[config.mk]
export PLATFORM = asap7
export DESIGN_NAME = mcif_write_eg
export DESIGN_NICKNAME = d
export VERILOG_FILES = /design/src/rtl/mcif_write_eg.sv
export SDC_FILE = /design/constraint.sdc
export NUM_CORES = 1
export LEC_CHECK = 0
export ABC_AREA = 1
export ABC_CLOCK_PERIOD_IN_PS = 480
export CORE_MARGIN = 1.5
export CORE_UTILIZATION = 66
export CORNER = BC
export DETAILED_ROUTE_END_ITERATION = 10
export DONT_BUFFER_PORTS = 1
export PLACE_DENSITY = 0.93
export SLEW_MARGIN = 0
export SYNTH_ARGS = -nofsm -noshare
export SYNTH_HDL_FRONTEND = slang
export SYNTH_SLANG_ARGS = --single-unit
[constraint.sdc]
# times in ps, capacitances in fF
create_clock -name nvdla_core_clk -period 480 [get_ports nvdla_core_clk]
set_clock_uncertainty 5 [all_clocks]
set_input_delay 120 -clock nvdla_core_clk [delete_from_list [all_inputs] [get_ports nvdla_core_clk]]
set_output_delay 120 -clock nvdla_core_clk [all_outputs]
set_load 1 [all_outputs]
[src/rtl/mcif_write_eg.sv]
// rtl/mcif_write_eg.sv - AXI write-response egress: pairs B responses with per-thread completion queues
module mcif_write_eg (
    input  logic       nvdla_core_clk,
    input  logic       nvdla_core_rstn,
    input  logic       noc2mcif_axi_b_bvalid,
    output logic       noc2mcif_axi_b_bready,
    input  logic [7:0] noc2mcif_axi_b_bid,
    input  logic [1:0] noc2mcif_axi_b_bresp,
    input  logic       cq_rd0_pvld,
    input  logic       cq_rd1_pvld,
    input  logic       cq_rd2_pvld,
    input  logic       cq_rd3_pvld,
    input  logic       cq_rd4_pvld,
    output logic       cq_rd0_prdy,
    output logic       cq_rd1_prdy,
    output logic       cq_rd2_prdy,
    output logic       cq_rd3_prdy,
    output logic       cq_rd4_prdy,
    input  logic [2:0] cq_rd0_pd,
    input  logic [2:0] cq_rd1_pd,
    input  logic [2:0] cq_rd2_pd,
    input  logic [2:0] cq_rd3_pd,
    input  logic [2:0] cq_rd4_pd,
    output logic       mcif2bdma_wr_rsp_complete,
    output logic       mcif2sdp_wr_rsp_complete,
    output logic       mcif2pdp_wr_rsp_complete,
    output logic       mcif2cdp_wr_rsp_complete,
    output logic       mcif2rbk_wr_rsp_complete,
    output logic       eg2ig_axi_vld,
    output logic [1:0] eg2ig_axi_len,
    output logic       eg_err_bad_id,
    output logic       eg_err_resp
);

    logic [4:0] pvld;
    logic [2:0] pd [5];
    logic [4:0] prdy;
    logic [4:0] complete;

    logic       pipe_vld;
    logic [3:0] pipe_id;
    logic [1:0] pipe_resp;
    logic       pipe_done;
    logic       id_ok;
    logic       pop;
    logic [2:0] pop_pd;
    logic       capture;
    logic       unused_bid_hi;

    assign pvld  = {cq_rd4_pvld, cq_rd3_pvld, cq_rd2_pvld, cq_rd1_pvld, cq_rd0_pvld};
    assign pd[0] = cq_rd0_pd;
    assign pd[1] = cq_rd1_pd;
    assign pd[2] = cq_rd2_pd;
    assign pd[3] = cq_rd3_pd;
    assign pd[4] = cq_rd4_pd;

    // Upper ID bits carry no thread information.
    assign unused_bid_hi = ^noc2mcif_axi_b_bid[7:4];

    assign id_ok = (pipe_id <= 4'd4);

    always_comb begin
        prdy   = 5'b0;
        pop_pd = 3'b0;
        for (int k = 0; k < 5; k++) begin
            prdy[k] = pipe_vld && (pipe_id == 4'(k)) && pvld[k];
            if (prdy[k]) begin
                pop_pd = pd[k];
            end
        end
    end

    // Out-of-range IDs retire immediately so a bad ID can never wedge the pipe.
    assign pop       = |prdy;
    assign pipe_done = pipe_vld && (!id_ok || pop);
    assign noc2mcif_axi_b_bready = !pipe_vld || pipe_done;
    assign capture   = noc2mcif_axi_b_bvalid && noc2mcif_axi_b_bready;

    assign cq_rd0_prdy = prdy[0];
    assign cq_rd1_prdy = prdy[1];
    assign cq_rd2_prdy = prdy[2];
    assign cq_rd3_prdy = prdy[3];
    assign cq_rd4_prdy = prdy[4];

    assign mcif2bdma_wr_rsp_complete = complete[0];
    assign mcif2sdp_wr_rsp_complete  = complete[1];
    assign mcif2pdp_wr_rsp_complete  = complete[2];
    assign mcif2cdp_wr_rsp_complete  = complete[3];
    assign mcif2rbk_wr_rsp_complete  = complete[4];

    always_ff @(posedge nvdla_core_clk or negedge nvdla_core_rstn) begin
        if (!nvdla_core_rstn) begin
            pipe_vld      <= 1'b0;
            pipe_id       <= 4'b0;
            pipe_resp     <= 2'b0;
            complete      <= 5'b0;
            eg2ig_axi_vld <= 1'b0;
            eg2ig_axi_len <= 2'b0;
            eg_err_bad_id <= 1'b0;
            eg_err_resp   <= 1'b0;
        end else begin
            if (capture) begin
                pipe_vld  <= 1'b1;
                pipe_id   <= noc2mcif_axi_b_bid[3:0];
                pipe_resp <= noc2mcif_axi_b_bresp;
            end else if (pipe_done) begin
                pipe_vld  <= 1'b0;
            end
            eg2ig_axi_vld <= pop;
            if (pop) begin
                eg2ig_axi_len <= pop_pd[2:1];
            end
            complete <= prdy & {5{pop_pd[0]}};
            if (pipe_done && !id_ok) begin
                eg_err_bad_id <= 1'b1;
            end
            if (pipe_done && (pipe_resp != 2'b0)) begin
                eg_err_resp <= 1'b1;
            end
        end
    end

endmodule
After elaboration in Yosys (flattened, before gate mapping)
Index checks and enable logic that the tools add are counted.

word-level totals
  flip-flop bits (word level) = 17
  memories = 0
  latch bits = 0
  word-level logic and storage cells = 43
  RAM bits = 0
  output and inout port bits = 16
  input bits = 33
  memory bits (read-only) = 0

operators by class
  mux-type cells = 7
  bitwise operators = 1
  $add $sub $neg = 0
  reduce and logical (&&, ||, !) cells = 22
  magnitude comparators = 1
  shift operators = 0
  multipliers = 0
  eq/ne operators = 4
  div/mod/pow operators = 0

operators by type and width
  cell                                                  count
  2-to-1 mux 3 bit                                      5
  logical AND 1 bit                                     14
  equality test 4 x 2 -> 1 bit (second input constant)  2
  bitwise AND 5 bit                                     1
  OR reduction 5 bit                                    1
  equality test 4 x 1 -> 1 bit (second input constant)  1
  equality test 4 x 3 -> 1 bit (second input constant)  1
  <= comparator 4 x 3 -> 1 bit (second input constant)  1
  zero test 4 bit                                       1
  nonzero test 2 bit                                    2
  zero test 1 bit                                       2
  logical OR 1 bit                                      2
  2-to-1 mux 1 bit                                      2

Longest topological paths before layout
Gate-level depths: netlist (run 1).

  word-level depth = 9
  depth in mapped cells = 10

Worst setup path before layout (run 1)
Ideal clock, no wire load.

  path type = input to output
  start point = in cq_rd2_pvld
  end point = out noc2mcif_axi_b_bready
  required time = 355.0 ps
  cell stages on the path = 6
  path slack = 162.6 ps
  data arrival time = 192.4 ps
  cells stage by stage = NAND2x1 > NOR2x1 > NAND2x1 > NAND3x1 > NOR3x1 > NAND2x1

on the way
  cells in the longest elaborated chain, start to end = 5

ends and longest elaborated chain
  item                line  RTL
  from (decl)         11    input logic cq_rd2_pvld,
  logical AND 1 bit   66    prdy[k] = pipe_vld && (pipe_id == 4'(k)) && pvld[k];
  OR reduction 5 bit  74    assign pop = |prdy;
  logical OR 1 bit    75    assign pipe_done = pipe_vld && (!id_ok || pop);
  logical AND 1 bit   75
  logical OR 1 bit    76    assign noc2mcif_axi_b_bready = !pipe_vld || pipe_done;
  to (decl)           6     output logic noc2mcif_axi_b_bready,

Every way passes these cells.

Worst setup path after layout (run 1)
  start point = reg pipe_id[0]
  end point = out noc2mcif_axi_b_bready

on the way
  cells in the longest elaborated chain, start to end = 7
  elaborated cells on any way between the ends = 21

ends and longest elaborated chain
  item                                                  line  RTL
  from (decl)                                           41    logic [3:0] pipe_id;
  from (signal assigned)                                104   pipe_id <= noc2mcif_axi_b_bid[3:0];
  equality test 4 x 1 -> 1 bit (tied with other cells)  66
  logical AND 1 bit (2 in a row)                        66
  OR reduction 5 bit                                    74
  logical OR 1 bit *                                    75
  logical AND 1 bit *                                   75
  logical OR 1 bit *                                    76

Mark *: on every way between the ends. The rest lies on a longest branch, timed or not.

==> results, run 1 <==
- The number of sinks driven by the clock tree is 17.
- The insertion delay of the later-clocked pin in the worst-skew pair is 32 ps.
- Hold timing on the final database bottoms out at a slack of 43.38 ps.
- The number of cells on the worst hold path is 2.
- The startpoint of the most critical register-to-register path is pipe_id[2].
- The number of buffers on the longest clock path is 2.
- The synthesized netlist devotes 6.179% of its cell area to compound gates.
- Setup repair after global routing left no endpoint under its margin.
- The top cell type by area accounts for 38.47% of the synthesized area.
- Measured along the y axis, the die boundary spans 8.038 um.
- The data required time at the worst endpoint is 355 ps.
- The largest total area in the synthesized netlist belongs to DFFASRHQNx1_ASAP7_75t_R.
- Together, buffers and inverters on the worst path number 0.
- In the final layout, the multi-input gates occupy 8.398 um^2.
- The routed design uses 39 um of M4 wire.
- The all-layer global routing usage is 5.969%.
- The largest single stage delay on the critical path is 66 ps.
- In this run the worst path has a maximum fanout of 6.
- The synthesized design contains 17 register bits.
- The count of H-tree levels built during CTS is 1.
- Fill cells in the final layout number 131.
- The max-slew violation count is 0.
- The global placer's final weighted congestion is 0.5125.
- In the synthesized netlist, the cells that appear most often are 32 x NAND2x1_ASAP7_75t_R, 24 x INVx1_ASAP7_75t_R, 17 x DFFASRHQNx1_ASAP7_75t_R, 10 x NOR2x1_ASAP7_75t_R, 5 x NOR2x2_ASAP7_75t_R.
- Among all flip-flop cells after synthesis, the most frequent one is DFFASRHQNx1_ASAP7_75t_R.
- The area share of xor/xnor cells in the synthesized design is 0%.
- The worst register-to-register path has a setup slack of 246 ps.
- In this run the tightest slew margin relative to its limit is 75.10%.
- The die covers 64.61 um^2.
- The cell family contributing the most delay on the critical path is simple AND/OR/NAND/NOR gates.
- The highest achievable clock rate is 2968 MHz.
- The number of gates given a new drive strength after cts is 0.
- The root cell of the clock tree is BUFx2_ASAP7_75t_R.
- The violation count after the first detailed-routing iteration is 29.
- For this design the ratio of total power to cell area is 14730 mW/mm^2.
- For this run, the register share of the synthesized area comes to 38.47%.
- The setup violation total in the final timing report is 0.
- Dividing the detail-routed wire length by the instance count gives 1.763 um.
- For the worst setup path, the data arrival time is 212 ps.
- The ratio of cells with drive above 1 in the final layout is 14.18%.
- The slew of the pin with the lowest slew margin is 79.68 ps.
- The slowest stage of the critical path is the DFFASRHQNx1_ASAP7_75t_R cell.
- Global routing finished with a remaining overflow of 0.
- The critical path goes through NAND2x1, NOR2x1, NAND2x1, NAND3x1, NOR3x1, NAND2x1.
- For the final routed database, the setup TNS stands at 0 ps.
- The simple-gate share of the synthesized area is 43.95%.
- The cell row count is 18.
- The worst register-to-register path has a depth of 9.
- The number of top-level design ports is 49.
- The via count of the first global-routing pass came to 1032.
- Once detail routing completed, the nets flagged for antenna violations numbered 0.
- In the final layout, flip-flops and latches occupy 6.444 um^2.
- The total area inside the core boundary comes to 24.41 um^2.
- The startpoint identified for the worst hold timing path is eg_err_resp.
- The number of hold violations in the final report is 0.
- The combinational family with the most area after synthesis is simple AND/OR/NAND/NOR gates.
- Summed over all cells, the static leakage comes to 0.008547 uW.
- IR analysis of the VDD net gives a maximum drop of 0.006636 V.
- The antenna cell count is 0.
- The number of clock buffers added by TritonCTS is 3.
- Synthesis handed over a netlist of 125 instances.
- After clock tree synthesis, the clock-pin slew on the worst setup and hold paths is 21 ps.
- Once layout is complete, the utilization of the core stands at 74.01%.
- The worst hold endpoint is eg_err_resp.
- The most common cell in the synthesized netlist is NAND2x1_ASAP7_75t_R.
- After synthesis, the share of flip-flops with an asynchronous set or reset is 100.0%.
- The average instance in the mapped netlist occupies 0.1340 um^2.
- The length of the first detailed-routing pass in iterations is 2.
- The final route contains 1010 vias.
- Overall power consumption after layout is estimated at 266.2 uW.
- The class of the tightest hold or removal check is reg -> reg.
- The area growth from synthesis to layout is 7.835%.
- Buffers added to address setup during post-CTS repair amount to 0.
- The largest net degree at the start of global routing is 18.
- The setup slack after placement is 154.3 ps.
- Dividing the final minimum period by the clock period gives 70.19%.
- The top routing layer in use is M5.
- TritonCTS built the clock tree.
- The hold buffer count at cts is 0.
- The type of destination of the critical path is a primary output.
- The wire-length estimate of the detail-placed layout is 272.9 um.
- The launching element type of the critical path is a flip-flop.
- The routed design uses 150 um of M3 wire.
- The die is 8.038 um wide.
- The yosys synthesis warning count is 1.
- Across all setup checks in the final design, the least slack found is 143.1 ps.
- For the finished layout, the period the worst path requires is 336.9 ps.
- The cell type with the highest occurrence count on the critical path is NAND2x1_ASAP7_75t_R.
- Yosys attributes the largest share of cell area to DFFASRHQNx1_ASAP7_75t_R 38%, NAND2x1_ASAP7_75t_R 17%, INVx1_ASAP7_75t_R 6.3%.
- The critical path is of the reg -> out type.
- The number of different library cells used by synthesis comes to 25.
- For this block, wires on M2 add up to 91 um.
- The total length of routed wires is 312 um.
- The first-pass GRT wire length is 493 um.
- The adder-cell share of the synthesized area is 0%.
- The total DRC errors in the routed layout is 0.
- The destination of the worst register-to-register timing path is pipe_id[3].
- In this run the tool buffered the top-level ports with 0 buffer cells.
- The starting utilization of the core area is 68.64%.
- After detailed routing, the number of vias per cell comes to 5.706.
- The flow ran to the end, and the final reports show no timing, DRC or antenna violations.
- For this run, the post-layout net count is 175.
- The tool flagged a number of max-cap violations equal to 0.
- After synthesis the cells add up to 16.75 um^2.
## kinds of logic after synthesis
| logic type | Yosys count |
|---|---|
| other cells | 1 |
| flops | 17 |
| compound gates | 9 |
| buf+inv | 29 |
| simple gates | 69 |
## where the power goes
| group | switching, uW | internal [uW] |
|---|---|---|
| Clock | 16.4 | 11.1 |
| Combinational | 93.0 | 49.4 |
| Sequential | 27.5 | 68.7 |
## layout by cell type, fill, tap and decap left out, drive strengths merged
cell type	Yosys	final
AO32	2	2
BUF	4	4
OR3	1	1
AND2	4	4
OAI22	1	1
NOR2	15	15
AOI22	1	1
AOI21	1	1
OAI21	1	1
INV	25	25
AO21	2	2
OR4	1	1
OA21	1	1
NAND3	4	4
TIEHI	1	17
AND3	3	3
NOR3	5	5
NAND2	36	36
DFFASRHQN	17	17
## worst max path at each step
stage	slack, ps	start	endpoint	depth (start not counted)
2_1_floorplan	163	cq_rd2_pvld	noc2mcif_axi_b_bready	6
3_3_place_gp	155	cq_rd2_pvld	noc2mcif_axi_b_bready	6
3_5_place_dp	154	cq_rd2_pvld	noc2mcif_axi_b_bready	6
4_1_cts	143	pipe_id[0]	noc2mcif_axi_b_bready	6
5_1_grt	134	pipe_id[0]	noc2mcif_axi_b_bready	5
6_report	143	pipe_id[0]	noc2mcif_axi_b_bready	6
## registers in the layout (all words and copies together) (netlist names)
register       count
pipe_resp          2
pipe_id            4
eg2ig_axi_len      2
eg2ig_axi_vld      1
eg_err_bad_id      1
complete           5
eg_err_resp        1
pipe_vld           1
## layout make-up
cell class | instances | area share [%]
multi-input combinational | 78 | 46.49
sequential | 17 | 35.67
inverter | 25 | 6.295
tap | 36 | 5.811
tie | 17 | 4.116
clock buffer | 4 | 1.614
## tightest hold or removal path, cell delays in order, from the launching register on
cell and delay, ps:
DFFASRHQNx1_ASAP7_75t_R 40, INVx1_ASAP7_75t_R 9, AO21x1_ASAP7_75t_R 14
## through the flow
| stage | instances | instance area, um^2 |
|---|---|---|
| finish | 177 | 18.06 |
| global route | 177 | 18.06 |
| CTS | 177 | 18.06 |
| detailed placement | 173 | 17.77 |
| global placement | 173 | 17.77 |
| floorplan | 141 | 17.45 |
## layer usage
| layer | up-vias | track usage (%) |
|---|---|---|
| M1 | 388 | - |
| M2 | 510 | 9.894 |
| M3 | 83 | 12.12 |
| M4 | 29 | 3.596 |
| M5 | 0 | 3.844 |
| M6 | 0 | 0 |
| M7 | - | 0 |
Power figures use the tool's default switching activity.
==> inputs of run 2 (changes only) <==
Settings changed: ABC_AREA 1 to 0, ABC_CLOCK_PERIOD_IN_PS 480 to 280, CORE_UTILIZATION 66 to 55, PLACE_DENSITY 0.93 to 0.84.
Clock period 480 ps to 280 ps, I/O delays scaled along.
==> run 2 against run 1 <==
Combinational power increased by 25%. Sequential cell count unchanged. Via count decreased by 18%. Non-clock buffer count increased by 1. Largest cell class is now registers. Worst setup slack got worse by 130 ps. Clock power increased by 69%. Synthesized cell count decreased by 30%. Sequential power increased by 46%.
==> results, run 2 <==
- The antenna cell count is 0 (unchanged).
- Status: complete, no violations (unchanged).
- The largest fanout on the critical path was 7 (was 6).
- The final-stage net count is 140 (was 175).
- The fraction of registers with async set or reset after synthesis is 100.0% (unchanged).
- The number of sinks driven by the clock tree is 17 (unchanged).
- The area growth from synthesis to layout is 13.88% (was 7.835%).
- The violation count after the first detailed-routing iteration is 32 (was 29).
- The remaining number of nets flagged by the antenna check after routing came to 0 (unchanged).
- The max-slew violation count came to 0 (unchanged).
- The cell row count is 17 (was 18).
- The power per cell area came to 23630 mW/mm^2 (was 14730 mW/mm^2).
- The count of maximum capacitance violations is 0 (unchanged).
- The launching element type of the critical path was a flip-flop (unchanged).
- The first-pass GRT wire length is 392 um (was 493 um).
- The global-route congestion overflow total is 0 (unchanged).
- The data required time at the worst endpoint is 205 ps (was 355 ps).
- The number of hold violations in the final report is 0 (unchanged).
- The total DRC errors in the routed layout came to 0 (unchanged).
- The largest voltage drop on the vdd net is 0.007758 V (was 0.006636 V).
- The final instance count without filler cells came to 140 (was 177).
- The portion of the clock cycle consumed by the worst path in the final layout is 94.78%.
- The vias per cell is 5.921 (was 5.706).
- The type of the setup path with the least slack is reg -> out (unchanged).
- The vias after detailed routing is 829 (was 1010).
- The leakage dissipation was 0.006701 uW (was 0.008547 uW).
- The length of the first detailed-routing pass in iterations was 2 (unchanged).
- Leading cell types by count after synthesis: 17 x DFFASRHQNx1_ASAP7_75t_R, 16 x INVx1_ASAP7_75t_R, 11 x AND2x2_ASAP7_75t_R, 5 x AO22x2_ASAP7_75t_R, 4 x AND3x1_ASAP7_75t_R (was 32 x NAND2x1_ASAP7_75t_R, 24 x INVx1_ASAP7_75t_R, 17 x DFFASRHQNx1_ASAP7_75t_R, 10 x NOR2x1_ASAP7_75t_R, 5 x NOR2x2_ASAP7_75t_R).
- The insertion delay of the later-clocked pin in the worst-skew pair is 32 ps (about the same).
- The cell taking the most area after synthesis is DFFASRHQNx1_ASAP7_75t_R (unchanged).
- The count of H-tree levels built during CTS came to 1 (unchanged).
- The setup violation total in the final timing report was 0 (unchanged).
- The data arrival time of the critical path is 190 ps (was 212 ps).
- The register with the most flip-flops is complete (unchanged).
- The max-slew headroom at the worst pin is 86.67% (was 75.10%).
- The mean post-synth cell area is 0.1557 um^2 (was 0.1340 um^2).
- The total length of routed wires is 265 um (was 312 um).
- Most frequent cells in the layout: 17 x DFFASRHQNx1_ASAP7_75t_R, 17 x TIEHIx1_ASAP7_75t_R, 16 x INVx1_ASAP7_75t_R (was 32 x NAND2x1_ASAP7_75t_R, 24 x INVx1_ASAP7_75t_R, 17 x DFFASRHQNx1_ASAP7_75t_R, 17 x TIEHIx1_ASAP7_75t_R, 10 x NOR2x1_ASAP7_75t_R).
- The area of combinational cells with multiple inputs is 6.109 um^2 (was 8.398 um^2).
- The highest achievable clock rate is 3768 MHz.
- The root cell of the clock tree is BUFx2_ASAP7_75t_R (unchanged).
- The number of buffer cells added on primary ports was 0 (unchanged).
- The type of destination of the critical path is a primary output (unchanged).
- The class of the tightest hold or removal check is in -> async (was reg -> reg).
- The share of the yosys chip area belonging to registers is 47.58% (was 38.47%).
- The most instantiated library cell after synthesis was DFFASRHQNx1_ASAP7_75t_R (was NAND2x1_ASAP7_75t_R).
- The flip-flop count of the largest register, all copies and words added was 5 (unchanged).
- The via count of the first global-routing pass is 835 (was 1032).
- The area share of the largest cell type after synthesis is 47.58% (was 38.47%).
- The half-perimeter wire length of the detailed placement result is 234 um (was 272.9 um).
- The floorplan die area is 63.39 um^2 (was 64.61 um^2).
- Top area cells in the synthesized netlist: DFFASRHQNx1_ASAP7_75t_R 48%, AND2x2_ASAP7_75t_R 7.1%, AO22x2_ASAP7_75t_R 5.4% (was DFFASRHQNx1_ASAP7_75t_R 38%, NAND2x1_ASAP7_75t_R 17%, INVx1_ASAP7_75t_R 6.3%).
- The worst path setup slack after routing is 14.61 ps (was 143.1 ps).
- The die height is 7.962 um (was 8.038 um).
- The hold buffer count at cts is 0 (unchanged).
- The setup slack after placement is 45.44 ps (was 154.3 ps).
- The number of distinct library cells after synthesis is 29 (was 25).
- The all-layer global routing usage is 5.333% (was 5.969%).
- The CTS tree is built (unchanged).
- The sequential cell area in the final layout is 6.444 um^2 (unchanged).
- The slew of the pin with the lowest slew margin is 42.66 ps (was 79.68 ps).
- The horizontal extent of the die is 7.962 um (was 8.038 um).
- RSZ-0062 raised after global routing: no (unchanged).
- The number of top-level design ports is 49 (unchanged).
- The flip-flop and latch count after synthesis is 17 (unchanged).
- The setup TNS was 0 ps (unchanged).
- The post-synthesis cell count is 87 (was 125).
- The CTS buffer count is 3 (unchanged).
- The ratio of cells with drive above 1 in the final layout is 31.13% (was 14.18%).
- The largest net degree at the start of global routing is 18 (unchanged).
- After layout, the minimum clock period comes to 265.4 ps.
- The worst reg-to-reg path cell count was 6 (was 9).
- The final design instance area without fill came to 15.43 um^2 (was 18.06 um^2).
- The mapped cell area came to 13.55 um^2 (was 16.75 um^2).
- The total placed instance area was 15.12 um^2 (was 17.77 um^2).
- The global placer's final weighted congestion is 0.4954 (was 0.5125).
- The CTS clock-pin slew for the worst setup and hold paths is 21 ps (about the same).
- The starting utilization of the core area is 60.05% (was 68.64%).
- Leading registers by flop count: complete: 5 flops, pipe_id: 4 flops (unchanged).
- The average wire per cell in the routed design is 1.893 um (was 1.763 um).
- The placed instance count is 136 (was 173).
- The total power of the final layout was 364.6 uW (was 266.2 uW).
- The layout filler cell count came to 121 (was 131).
- The number of buffers on the longest clock path is 2 (unchanged).
- The yosys synthesis warning count came to 1 (unchanged).
- The most used flip-flop cell after synthesis is DFFASRHQNx1_ASAP7_75t_R (unchanged).
- The area of the core is 22.56 um^2 (was 24.41 um^2).
-- run 2: timing repair --
action                     4_1_cts  5_1_grt
setup endpoints to repair        0        1
gates resized for setup          0        1
setup buffers                    0        0
-- run 2: worst paths after layout --
path | from | endpoint | slack (ps)
hold reg to reg | eg_err_bad_id | eg_err_bad_id | 32
hold / removal | nvdla_core_rstn | pipe_id[3] | 12
setup reg to reg | pipe_id[0] | pipe_resp[1] | 67
min in group nvdla_core_clk | cq_rd2_pd[0] | complete[2] | 27
setup / recovery | pipe_id[1] | noc2mcif_axi_b_bready | 15
max in group asynchronous | nvdla_core_rstn | complete[0] | 246
-- run 2: where the power goes --
group / switching, uW / total (uW) / internal, uW
Sequential: 24.1 / 141 / 117
Combinational: 95.0 / 177 / 82.3
Clock: 27.4 / 46.5 / 19.1
Total: 147 / 365 / 218
-- run 2: through the flow --
stage	hold slack (ps)	util (%)
floorplan	30.84	-
global placement	32.19	67.03
CTS	11.00	68.33
finish	11.53	68.39
detailed placement	32.38	67.03
global route	10.08	68.39
-- run 2: kinds of logic after synthesis --
| group | share of synthesized area (%) |
|---|---|
| and+or+nand+nor | 23.79 |
| DFF | 47.58 |
| buffers and inverters | 7.104 |
| other | 0.3229 |
| AOI/OAI and AO/OA | 21.21 |
-- run 2: final cells by class --
cell class | instances | share of cell area, %
clock buffer | 4 | 1.890
inverter | 17 | 4.915
multi-input combinational | 50 | 39.60
sequential | 17 | 41.78
tap | 34 | 6.427
tie | 17 | 4.820
timing repair buffer | 1 | 0.5671
-- run 2: worst max-delay path: stages, from the launching register on --
cell and delay (ps):
DFFASRHQNx1_ASAP7_75t_R 58, AND2x4_ASAP7_75t_R 21, AND5x2_ASAP7_75t_R 40, NOR3x2_ASAP7_75t_R 19
NAND2x2_ASAP7_75t_R 18
-- run 2: routing by layer --
| metal | up-vias | track usage, % | wire (um) |
|---|---|---|---|
| M7 | - | 0 | 0 |
| M6 | 0 | 0 | 0 |
| M5 | 0 | 5.093 | 37 |
| M4 | 22 | 3.114 | 39 |
| M3 | 57 | 9.666 | 109 |
| M2 | 432 | 8.786 | 78 |
| M1 | 318 | - | - |
